==> src/rtl/uart_avm_arbiter.sv <==
// rtl/uart_avm_arbiter.sv - round-robin arbiter sharing one Avalon-MM UART slave between two clients
module uart_avm_arbiter #(
  parameter int ADDR_W   = 5,
  parameter int DATA_W   = 32,
  parameter int MAX_HOLD = 64
) (
  input  logic              avm_clk,
  input  logic              avm_rst,

  input  logic [ADDR_W-1:0] c0_address,
  input  logic              c0_read,
  input  logic              c0_write,
  input  logic [DATA_W-1:0] c0_writedata,
  input  logic              c0_lock,
  output logic [DATA_W-1:0] c0_readdata,
  output logic              c0_waitrequest,

  input  logic [ADDR_W-1:0] c1_address,
  input  logic              c1_read,
  input  logic              c1_write,
  input  logic [DATA_W-1:0] c1_writedata,
  input  logic              c1_lock,
  output logic [DATA_W-1:0] c1_readdata,
  output logic              c1_waitrequest,

  output logic [ADDR_W-1:0] avm_address,
  output logic              avm_read,
  output logic              avm_write,
  output logic [DATA_W-1:0] avm_writedata,
  input  logic [DATA_W-1:0] avm_readdata,
  input  logic              avm_waitrequest,

  output logic [1:0]        o_grant,
  output logic              o_busy
);

  localparam int HW = $clog2(MAX_HOLD + 1);
  localparam logic [HW-1:0] HOLD_MAX = HW'(MAX_HOLD);

  typedef enum logic [1:0] {
    S_IDLE = 2'd0,
    S_G0   = 2'd1,
    S_G1   = 2'd2
  } state_t;

  state_t        state;
  logic          rr_last;
  logic [HW-1:0] hold_cnt;

  logic req0;
  logic req1;
  logic cur_is1;
  logic cur_req;
  logic cur_lock;
  logic oth_req;
  logic wd_expired;
  logic done;
  logic release_now;
  logic [HW-1:0] hold_next;

  assign req0 = c0_read | c0_write;
  assign req1 = c1_read | c1_write;

  // Select the granted client's request/lock and evaluate the release condition
  always_comb begin
    cur_is1     = (state == S_G1);
    cur_req     = cur_is1 ? req1 : req0;
    cur_lock    = cur_is1 ? c1_lock : c0_lock;
    oth_req     = cur_is1 ? req0 : req1;
    wd_expired  = (hold_cnt == HOLD_MAX);
    done        = cur_req & ~avm_waitrequest;
    // A stalled transfer (cur_req & waitrequest) can never satisfy either term
    release_now = (done & (~cur_lock | wd_expired)) | (~cur_req & (~cur_lock | wd_expired));
    hold_next   = wd_expired ? hold_cnt : hold_cnt + 1'b1;
  end

  // Grant state machine with round-robin pointer and hold watchdog counter
  always_ff @(posedge avm_clk) begin
    if (avm_rst) begin
      state    <= S_IDLE;
      rr_last  <= 1'b1;
      hold_cnt <= '0;
    end else begin
      case (state)
        S_IDLE: begin
          hold_cnt <= '0;
          if (req0 && req1) begin
            state   <= rr_last ? S_G0 : S_G1;
            rr_last <= ~rr_last;
          end else if (req0) begin
            state   <= S_G0;
            rr_last <= 1'b0;
          end else if (req1) begin
            state   <= S_G1;
            rr_last <= 1'b1;
          end
        end
        S_G0, S_G1: begin
          if (release_now) begin
            hold_cnt <= '0;
            if (oth_req) begin
              // Zero-idle hand-over to the other client
              state   <= cur_is1 ? S_G0 : S_G1;
              rr_last <= ~cur_is1;
            end else if (!(cur_req && done)) begin
              state <= S_IDLE;
            end
          end else begin
            hold_cnt <= hold_next;
          end
        end
        default: begin
          state    <= S_IDLE;
          hold_cnt <= '0;
        end
      endcase
    end
  end

  assign o_grant = {state == S_G1, state == S_G0};
  assign o_busy  = (state != S_IDLE);

  // Route the granted client to the slave; the ungranted client is held off
  always_comb begin
    avm_address    = '0;
    avm_read       = 1'b0;
    avm_write      = 1'b0;
    avm_writedata  = '0;
    c0_readdata    = '0;
    c0_waitrequest = 1'b1;
    c1_readdata    = '0;
    c1_waitrequest = 1'b1;
    if (state == S_G0) begin
      avm_address    = c0_address;
      avm_read       = c0_read;
      avm_write      = c0_write;
      avm_writedata  = c0_writedata;
      c0_readdata    = avm_readdata;
      c0_waitrequest = avm_waitrequest;
    end else if (state == S_G1) begin
      avm_address    = c1_address;
      avm_read       = c1_read;
      avm_write      = c1_write;
      avm_writedata  = c1_writedata;
      c1_readdata    = avm_readdata;
      c1_waitrequest = avm_waitrequest;
    end
  end

endmodule
==> config.mk <==
export PLATFORM = ihp-sg13g2
export DESIGN_NAME = uart_avm_arbiter
export DESIGN_NICKNAME = d
export VERILOG_FILES = /design/src/rtl/uart_avm_arbiter.sv
export SDC_FILE = /design/constraint.sdc
export NUM_CORES = 1
export LEC_CHECK = 0
export BUFFER_PORTS_ARGS = -buffer_cell sg13g2_buf_1
export CAP_MARGIN = 0
export CORE_MARGIN = 20
export CORE_UTILIZATION = 31
export DETAILED_ROUTE_END_ITERATION = 7
export GPL_ROUTABILITY_DRIVEN = 1
export PLACE_DENSITY_LB_ADDON = 0.15
export SYNTH_ARGS = -nofsm -noshare
export SYNTH_HDL_FRONTEND = slang
export SYNTH_SLANG_ARGS = --single-unit
==> constraint.sdc <==
create_clock -name avm_clk -period 0.95 [get_ports avm_clk]
set_input_delay 0.1425 -clock avm_clk [delete_from_list [all_inputs] [get_ports avm_clk]]
set_output_delay 0.1425 -clock avm_clk [all_outputs]
set_load 0.01 [all_outputs]
# == Word-level counts from Yosys, hierarchy flattened ==
# Cells that the tools add are included.
# classes
addsub,1
n_eq_ne,7
mux,32
n_bitwise,13
reduce_logical,9
# op_table
op,count
$mux 32,5
$mux 2,8
$mux 1,15
$mux 5,2
$add 7x1->7 const B,1
$eq 7x7->1 const B,1
$not 1->1,6
$ne 2x2->1 const B,2
$ne 4x4->1 const B,1
$or 1x1->1,4
$pmux 2 s2,1
$reduce_and 4->1,1
$reduce_bool 2->1,2
$and 1x1->1,3
$ne 3x3->1 const B,1
$reduce_and 3->1,1
$reduce_or 3->1,1
$eq 2x1->1 const B,1
$eq 2x2->1 const B,1
$logic_and 1x1->1,2
$logic_not 2->1,1
$pmux 1 s2,1
$reduce_or 2->1,1
# totals
regBits,10
output_inout_bits,108
word_cells,65

# == Logic depth before layout (Yosys ltp) ==
# Gate-level depths: netlist of run 1.
# logic_depth
word_depth,8
depth_mapped,6
ltp_nobuf,6

# == Worst setup path before layout of run 1 ==
# Ideal clock, no wire load.
# synth_timing
kind,register to register
from,register state[1]
to,register state[0]
arrival_time_ps,890
required_ps,832
path_slack_ps,-58
stages_incl_launch_ff,6
path_buffers,0
synth_period_minus_slack_ps,1008
cell_sequence,dfrbpq_1 > nand2b_1 > nor2_1 > a221oi_1 > nand3_1 > mux2_1
# synth_between
elab_chain_len,8
elab_cells_between_ends,23
classes_between,eq/ne (5); mux (7); bitwise (7); reduce/logical (4)
# synth_rtl
item,line_no,text
"start, declared",46,state_t state;
"start signal, assigned",88,state <= rr_last ? S_G0 : S_G1;
"start signal, assigned",103,state <= cur_is1 ? S_G0 : S_G1;
$eq 2x2->1,"66, 84",
$mux 1,68,cur_lock = cur_is1 ? c1_lock : c0_lock;
$not 1->1,73,release_now = (done & (~cur_lock | wd_expired)) | (~cur_req & (~cur_lock | wd_expired));
$or 1x1->1,73,
$and 1x1->1,73,
$or 1x1->1,73,
$ne 2x2->1 (no source line),--,
$reduce_and 3->1 (no source line),--,
# Several ways; a longest one is shown, not always the timed one. The select of a mux whose other input is x is not followed.
# A chain may end at the register's enable or synchronous reset.

# == Worst setup path in the final report of run 1 ==
# Same ends and word-level chain as after synthesis.

==> results of run 1 <==
-- timing repair --
item,4_1_cts,5_1_grt
gates resized for setup,153,33
pin swaps,33,30
gates cloned,0,0
setup buffers,8,9
endpoints found under the setup margin,114,117
-- how the worst min path moves through the flow --
stage,end,slack [ns],depth (start not counted)
2_1_floorplan,hold_cnt[1],0.28,3
3_3_place_gp,hold_cnt[0],0.31,1
3_5_place_dp,hold_cnt[0],0.32,1
4_1_cts,hold_cnt[6],0.22,4
5_1_grt,hold_cnt[6],0.22,4
6_report,hold_cnt[6],0.22,4
-- per-layer routing --
| layer | vias up | part of all wire | track usage | routed length (um) |
|---|---|---|---|---|
| Metal3 | 84 | 0.43 | 0.161 | 6210 |
| Metal4 | 0 | 0.031 | 0 | 446 |
| Metal2 | 1249 | 0.54 | 0.280 | 7820 |
| Metal5 | - | 0 | 0 | 0 |
| Metal1 | 1347 | - | - | - |
-- flip-flops by register name, indices dropped and copies added, names as in the netlist --
signal / count
hold_cnt: 7
state: 2
rr_last: 1
-- per-stage QoR --
stage	setup slack, ns	util	cell area (um^2)	TNS, ns	power (mW)
2_1_floorplan	-0.0411	-	2590	-0.0822	1.92
3_3_place_gp	-0.0572	0.599	4670	-1.53	3.16
3_5_place_dp	-0.0955	0.599	4670	-2.58	3.19
4_1_cts	-0.144	0.704	5490	-12.93	4.26
5_1_grt	-0.279	0.749	5850	-19.75	4.93
6_report	-0.207	0.749	5850	-14.10	4.69
-- cells in the final DEF, fill, tap and decap left out, types with 2 or more instances in the layout --
cell type / count
xnor2_1: 3
nor3_2: 5
a21oi_2: 2
and2_1: 64
mux2_1: 4
nand2b_2: 2
buf_8: 17
a22oi_1: 41
nand2_1: 4
nor3_1: 3
buf_2: 114
nand2b_1: 4
tiehi: 10
buf_16: 17
or2_1: 3
and3_1: 2
nor2_2: 2
nor2_1: 9
nand3_1: 8
a21o_1: 2
buf_4: 3
inv_1: 41
buf_1: 145
inv_4: 2
xor2_1: 3
dfrbpq_1: 6
dfrbpq_2: 4
-- Yosys cell counts --
| master | count | area [um^2] |
|---|---|---|
| dfrbpq_1 | 10 | 490 |
| nand3_1 | 8 | 72.6 |
| nor2_2 | 1 | 10.9 |
| nand2_1 | 5 | 36.3 |
| nand2b_2 | 1 | 14.5 |
| a21oi_1 | 3 | 27.2 |
| inv_2 | 1 | 7.26 |
| and2_1 | 64 | 581 |
| nor3_1 | 8 | 72.6 |
| and3_1 | 2 | 25.4 |
| nand2b_1 | 5 | 45.4 |
| mux2_1 | 4 | 72.6 |
| buf_1 | 17 | 123 |
| a221oi_1 | 1 | 14.5 |
| inv_1 | 42 | 229 |
| a21o_1 | 2 | 25.4 |
| a22oi_1 | 41 | 445 |
| tiehi | 1 | 7.26 |
| nor2b_1 | 1 | 9.07 |
| nor2_1 | 10 | 72.6 |
| nor4_1 | 1 | 10.9 |
| xnor2_1 | 3 | 43.5 |
| or2_1 | 3 | 27.2 |
| xor2_1 | 3 | 43.5 |
| o21ai_1 | 1 | 9.07 |
-- critical path: stages (launching register included) --
cell and delay [ns]:
dfrbpq_2 0.20, nand2b_2 0.12, buf_2 0.09, nor2_1 0.05, a221oi_1 0.22, nand3_1 0.20
mux2_1 0.17
-- power by group through the flow --
stage	registers (mW)	logic (mW)	clock network, mW
global route	0.700	3.99	0.247
global placement	0.698	2.46	0
detailed placement	0.699	2.49	0
CTS	0.691	3.34	0.226
floorplan	0.697	1.23	0
finish	0.695	3.77	0.224
-- cells by family (layout without fill, tap and decap cells) --
logic type,after synthesis,in the layout,share of synthesized area
AO/OA/AOI/OAI,48,48,0.207
AND/OR/NAND/NOR,109,109,0.389
XOR/XNOR,6,6,0.0346
flip-flops,10,10,0.195
multiplexers,4,4,0.0289
buffers and inverters,60,339,0.143
other,1,10,0.00289
-- final cells by class --
cell class	instances	share of cell area
clock buffers	4	0.00869
inverters	43	0.0419
multi-input cells	167	0.296
flip-flops and latches	10	0.0850
tie cells	10	0.0124
repair buffers	292	0.556
==> results.ini, run 1 <==
[outcome]
status=complete, but fails checks
violations=negative setup slack

[drt]
vias=2680
drt_iter0_drc=152
drt-vias-per-instance=5.10
drc=0
drt_pass1_iterations=4
finalWirelength_um=14500
routedWlPerCell_um=27.5
drtAntennaViolNets=0

[power]
p_switching_mw=1.68
power_density_nw_per_um2=803
pwr-share-seq=0.148
share_comb_of_total_power=0.804
swShare=0.359
leakage_nw=184
intPower_mw=3.01
peakVddDrop_mv=17.7
p_clk_frac=0.048

[setup_path]
worstSetupPathType=reg2reg
crit_start=state[1]
arrival_ns=1.21
reg2regPathDepth=6
critPathCaptureType=flip-flop
worstSetupStartpointType=flip-flop
rrSetupSlack_ns=-0.21
crit_path_end=state[0]
cp_max_fo=4
reg2reg_to=state[0]
r2r-start=state[1]
required_ns=1.00

[global_routing]
grt_usage=0.106
gr-total-overflow=0
grt_pass1_wl_um=19800
antenna_found_initial=0
grt_pass1_vias=2536
grt_max_degree=9

[die]
die_w_um=130
n_tap_cell=0
coreArea_um2=7800
die_area_um2=16900
start_util=0.322
num_rows=23
die_y_um=130
io_pins=223

[clock_tree]
clock_sinks=10
htreeDepth=1
clock_latency_ns=0.17
cts_buffer_depth=2
clk_pin_slew_ns=0.04
cts_hold_buf=0
cts_buffers=3
cts-root-buf=buf_4
cts_tree=built

[synthesis]
syn_inst=238
avgSynthCellArea_um2=10.6
yosysWarnings=1
yosysSeqAreaShare=0.195
synth_cell_types=25
synth-seq-cells=10
netlist_area_um2=2520

[timing]
relSlewSlack=0.918
hold_viol=0
clock_skew_ns=0.000536
rsz0062_at_grt=yes
drv_fanout=0
finalCritPeriodShare=1.22
finalWorstSetupSlack_ns=-0.207
setup_viol_count_final=116
fmaxAchievable_ghz=0.864
tightestPinTransition_ns=0.207
period_needed_ns=1.16
slew_viol_final=0
worst_hold_slack_ns=0.221

[placement]
numPortBuffers=222
dp.cells=506
gp_congestion=0.662
hpwlAfterDp_um=11600

[layout]
n_fill_cell=380
ff_latch_area_um2=497
syn2layout_area_growth_pct=132
stdcell_count=526
multi_input_area_um2=1730
nNetsFinal=642
layout-drive-gt1-share=0.323
n_antenna_cell=0

[worst_hold_path]
hold_start=avm_rst
hold_class=in2reg

[job]
drv_cap=0

(Power assumes the default switching activity.)
==> inputs of run 2 (changes only) <==
--- a/config.mk
+++ b/config.mk
@@ -8,10 +8,11 @@
 export BUFFER_PORTS_ARGS = -buffer_cell sg13g2_buf_1
 export CAP_MARGIN = 0
 export CORE_MARGIN = 20
-export CORE_UTILIZATION = 31
+export CORE_UTILIZATION = 34
 export DETAILED_ROUTE_END_ITERATION = 7
 export GPL_ROUTABILITY_DRIVEN = 1
 export PLACE_DENSITY_LB_ADDON = 0.15
+export SETUP_SLACK_MARGIN = 0.15
 export SYNTH_ARGS = -nofsm -noshare
 export SYNTH_HDL_FRONTEND = slang
 export SYNTH_SLANG_ARGS = --single-unit
==> constraint.sdc (replaced) <==
create_clock -name avm_clk -period 1.3 [get_ports avm_clk]
set_input_delay 0.195 -clock avm_clk [delete_from_list [all_inputs] [get_ports avm_clk]]
set_output_delay 0.195 -clock avm_clk [all_outputs]
set_load 0.01 [all_outputs]
==> run 2 against run 1 <==
- the run now ends clean
- via count down 6.6%
- wire length fell by 4.6%
- sequential power down 27%
- largest power group unchanged
==> results.ini, run 2 (synthesis results as in run 1) <==
[outcome]
status=completed

[die]
io_pins=223  ; unchanged
die_y_um=126  ; -3.1%
num_rows=22  ; -4.3%
die_w_um=126  ; -3.1%
start_util=0.354  ; +0.0317
coreArea_um2=7110  ; -9.0%
n_tap_cell=0  ; unchanged
die_area_um2=15900  ; -6.2%

[drt]
drt-vias-per-instance=5.09  ; -0.15%
vias=2503  ; -6.6%
drt_iter0_drc=201  ; +32%
finalWirelength_um=13800  ; -4.6%
drtAntennaViolNets=0  ; unchanged
drt_pass1_iterations=4  ; unchanged
drc=0  ; unchanged
routedWlPerCell_um=28.1  ; +2.0%

[clock_tree]
cts_hold_buf=0  ; unchanged
cts_tree=built
cts-root-buf=buf_4
cts_buffers=3  ; unchanged
clock_latency_ns=0.17  ; about the same
clk_pin_slew_ns=0.04  ; about the same
clock_sinks=10  ; unchanged
htreeDepth=1  ; unchanged
cts_buffer_depth=2  ; unchanged

[setup_path]
reg2regPathDepth=7  ; +1
rrSetupSlack_ns=0.13  ; +0.34 ns
worstSetupStartpointType=flip-flop
reg2reg_to=state[1]
path_cells=nand2b_2, inv_4, buf_16, buf_16, buf_16, a22oi_1, inv_1, buf_2
worstSetupPathType=reg2out
required_ns=1.11  ; +0.11 ns
critPathCaptureType=output port
slowest_stage=dfrbpq_2
slowest_delay_ns=0.21  ; about the same
r2r-start=state[0]
cp_max_fo=8  ; +4
arrival_ns=1.02  ; -0.19 ns
cpMostUsedCell=buf_16

[layout]
layout_commonest_cell=buf_1
n_antenna_cell=0  ; unchanged
nNetsFinal=609  ; -5.1%
layout-drive-gt1-share=0.187  ; -0.136
top_register=hold_cnt
largest_register_ff_count=7  ; unchanged
syn2layout_area_growth_pct=103
final_cell_mix=buf_1 (178), and2_1 (63), buf_2 (58)
reg_top3=hold_cnt x7, state x2, rr_last x1
n_fill_cell=381  ; +0.26%

[placement]
gp_congestion=0.679  ; +2.6%
numPortBuffers=222  ; unchanged
place_ws_ns=0.0950  ; +0.190 ns
hpwlAfterDp_um=11800  ; +1.3%

[power]
intPower_mw=1.81  ; -40%
pwr-share-seq=0.172  ; +0.024
swShare=0.387  ; +0.0286
p_switching_mw=1.15  ; -32%
p_clk_frac=0.052  ; +0.004
peakVddDrop_mv=5.10  ; -71%
share_comb_of_total_power=0.776  ; -0.028
power_density_nw_per_um2=580  ; -28%
leakage_nw=167  ; -9.0%

[worst_hold_path]
hold_depth=3  ; -1
hold_start=avm_rst
whs_endpoint=rr_last
hold_class=in2reg

[timing]
hold_viol=0  ; unchanged
setup_viol_count_final=0  ; -100%
worst_hold_slack_ns=0.321  ; +0.101 ns
fmaxAchievable_ghz=0.826
clock_skew_ns=0.00301  ; +0.00248 ns
tightestPinTransition_ns=0.209  ; +0.00245 ns
period_needed_ns=1.21
drv_fanout=0  ; unchanged
relSlewSlack=0.917  ; -0.000979
finalCritPeriodShare=0.932
finalWorstSetupSlack_ns=0.0888  ; +0.296 ns
rsz0062_at_grt=yes
slew_viol_final=0  ; unchanged
setup_tns_ns=0  ; +14.10 ns

[global_routing]
gr-total-overflow=0  ; unchanged
grt_pass1_wl_um=18700  ; -5.5%
antenna_found_initial=0  ; unchanged
grt_pass1_vias=2324  ; -8.4%
grt_max_degree=9  ; unchanged
grt_usage=0.109  ; +0.00298

[job]
drv_cap=0  ; unchanged

run 2: cell count changes in the layout (fill, tap and decap cells not counted), moves of 4 or more:
cell	change
nor3_1	+5
nor3_2	-5
buf_1	+33
buf_8	-4
buf_2	-56
buf_16	-7
run 2: power by group through the flow:
| stage | logic, mW | clock network, mW | registers [mW] |
|---|---|---|---|
| after CTS | 1.88 | 0.154 | 0.505 |
| final | 2.30 | 0.153 | 0.510 |
| after global routing | 2.44 | 0.167 | 0.512 |
| after global placement | 1.61 | 0 | 0.512 |
| after floorplan | 0.885 | 0 | 0.506 |
| after detailed placement | 1.62 | 0 | 0.513 |
run 2: layer usage:
| layer | GRT usage | wire [um] | vias to the layer above |
|---|---|---|---|
| Metal5 | 0 | 0 | - |
| Metal4 | 0.00210 | 637 | 0 |
| Metal3 | 0.162 | 5850 | 98 |
| Metal2 | 0.290 | 7330 | 1125 |
| Metal1 | - | - | 1280 |
run 2: stage by stage:
step	std cells	total power [mW]	utilization	instance area, um^2
6_report	492	2.96	0.718	5100
5_1_grt	492	3.12	0.718	5100
4_1_cts	488	2.54	0.657	4670
3_5_place_dp	478	2.13	0.608	4320
3_3_place_gp	478	2.12	0.608	4320
2_1_floorplan	247	1.39	-	2580
run 2: final cells by class:
| class | count | area, um^2 | share of cell area |
|---|---|---|---|
| Multi-Input combinational cell | 167 | 1670 | 0.327 |
| Timing Repair Buffer | 259 | 2580 | 0.506 |
| Clock buffer | 3 | 43.5 | 0.00854 |
| Sequential cell | 10 | 494 | 0.0968 |
| Tie cell | 10 | 72.6 | 0.0142 |
| Inverter | 43 | 245 | 0.0480 |
run 2: how the worst max path moves through the flow:
stage / from / to / slack, ns / cells after the start
CTS: state[1] / avm_address[4] / 0.12 / 7
global route: state[0] / avm_writedata[16] / 0.02 / 8
finish: state[0] / avm_writedata[16] / 0.09 / 8
floorplan: state[1] / avm_address[0] / 0.25 / 6
global placement: state[1] / c0_readdata[30] / 0.16 / 6
detailed placement: state[1] / avm_writedata[14] / 0.1 / 7
run 2: critical path, delay by kind of cell (launching register included):
kind	cells	cell delay (ns)
AO/OA/AOI/OAI	1	0.11
buffers and inverters	6	0.41
flip-flops	1	0.21
AND/OR/NAND/NOR	1	0.11
run 2: timing repair:
action                                 4_1_cts  5_1_grt
pin swaps                                    5       18
endpoints found under the hold margin        0        0
setup endpoints to repair                  106       95
setup buffers                                7        4
gates cloned                                 0        0
gates resized for setup                     68       54
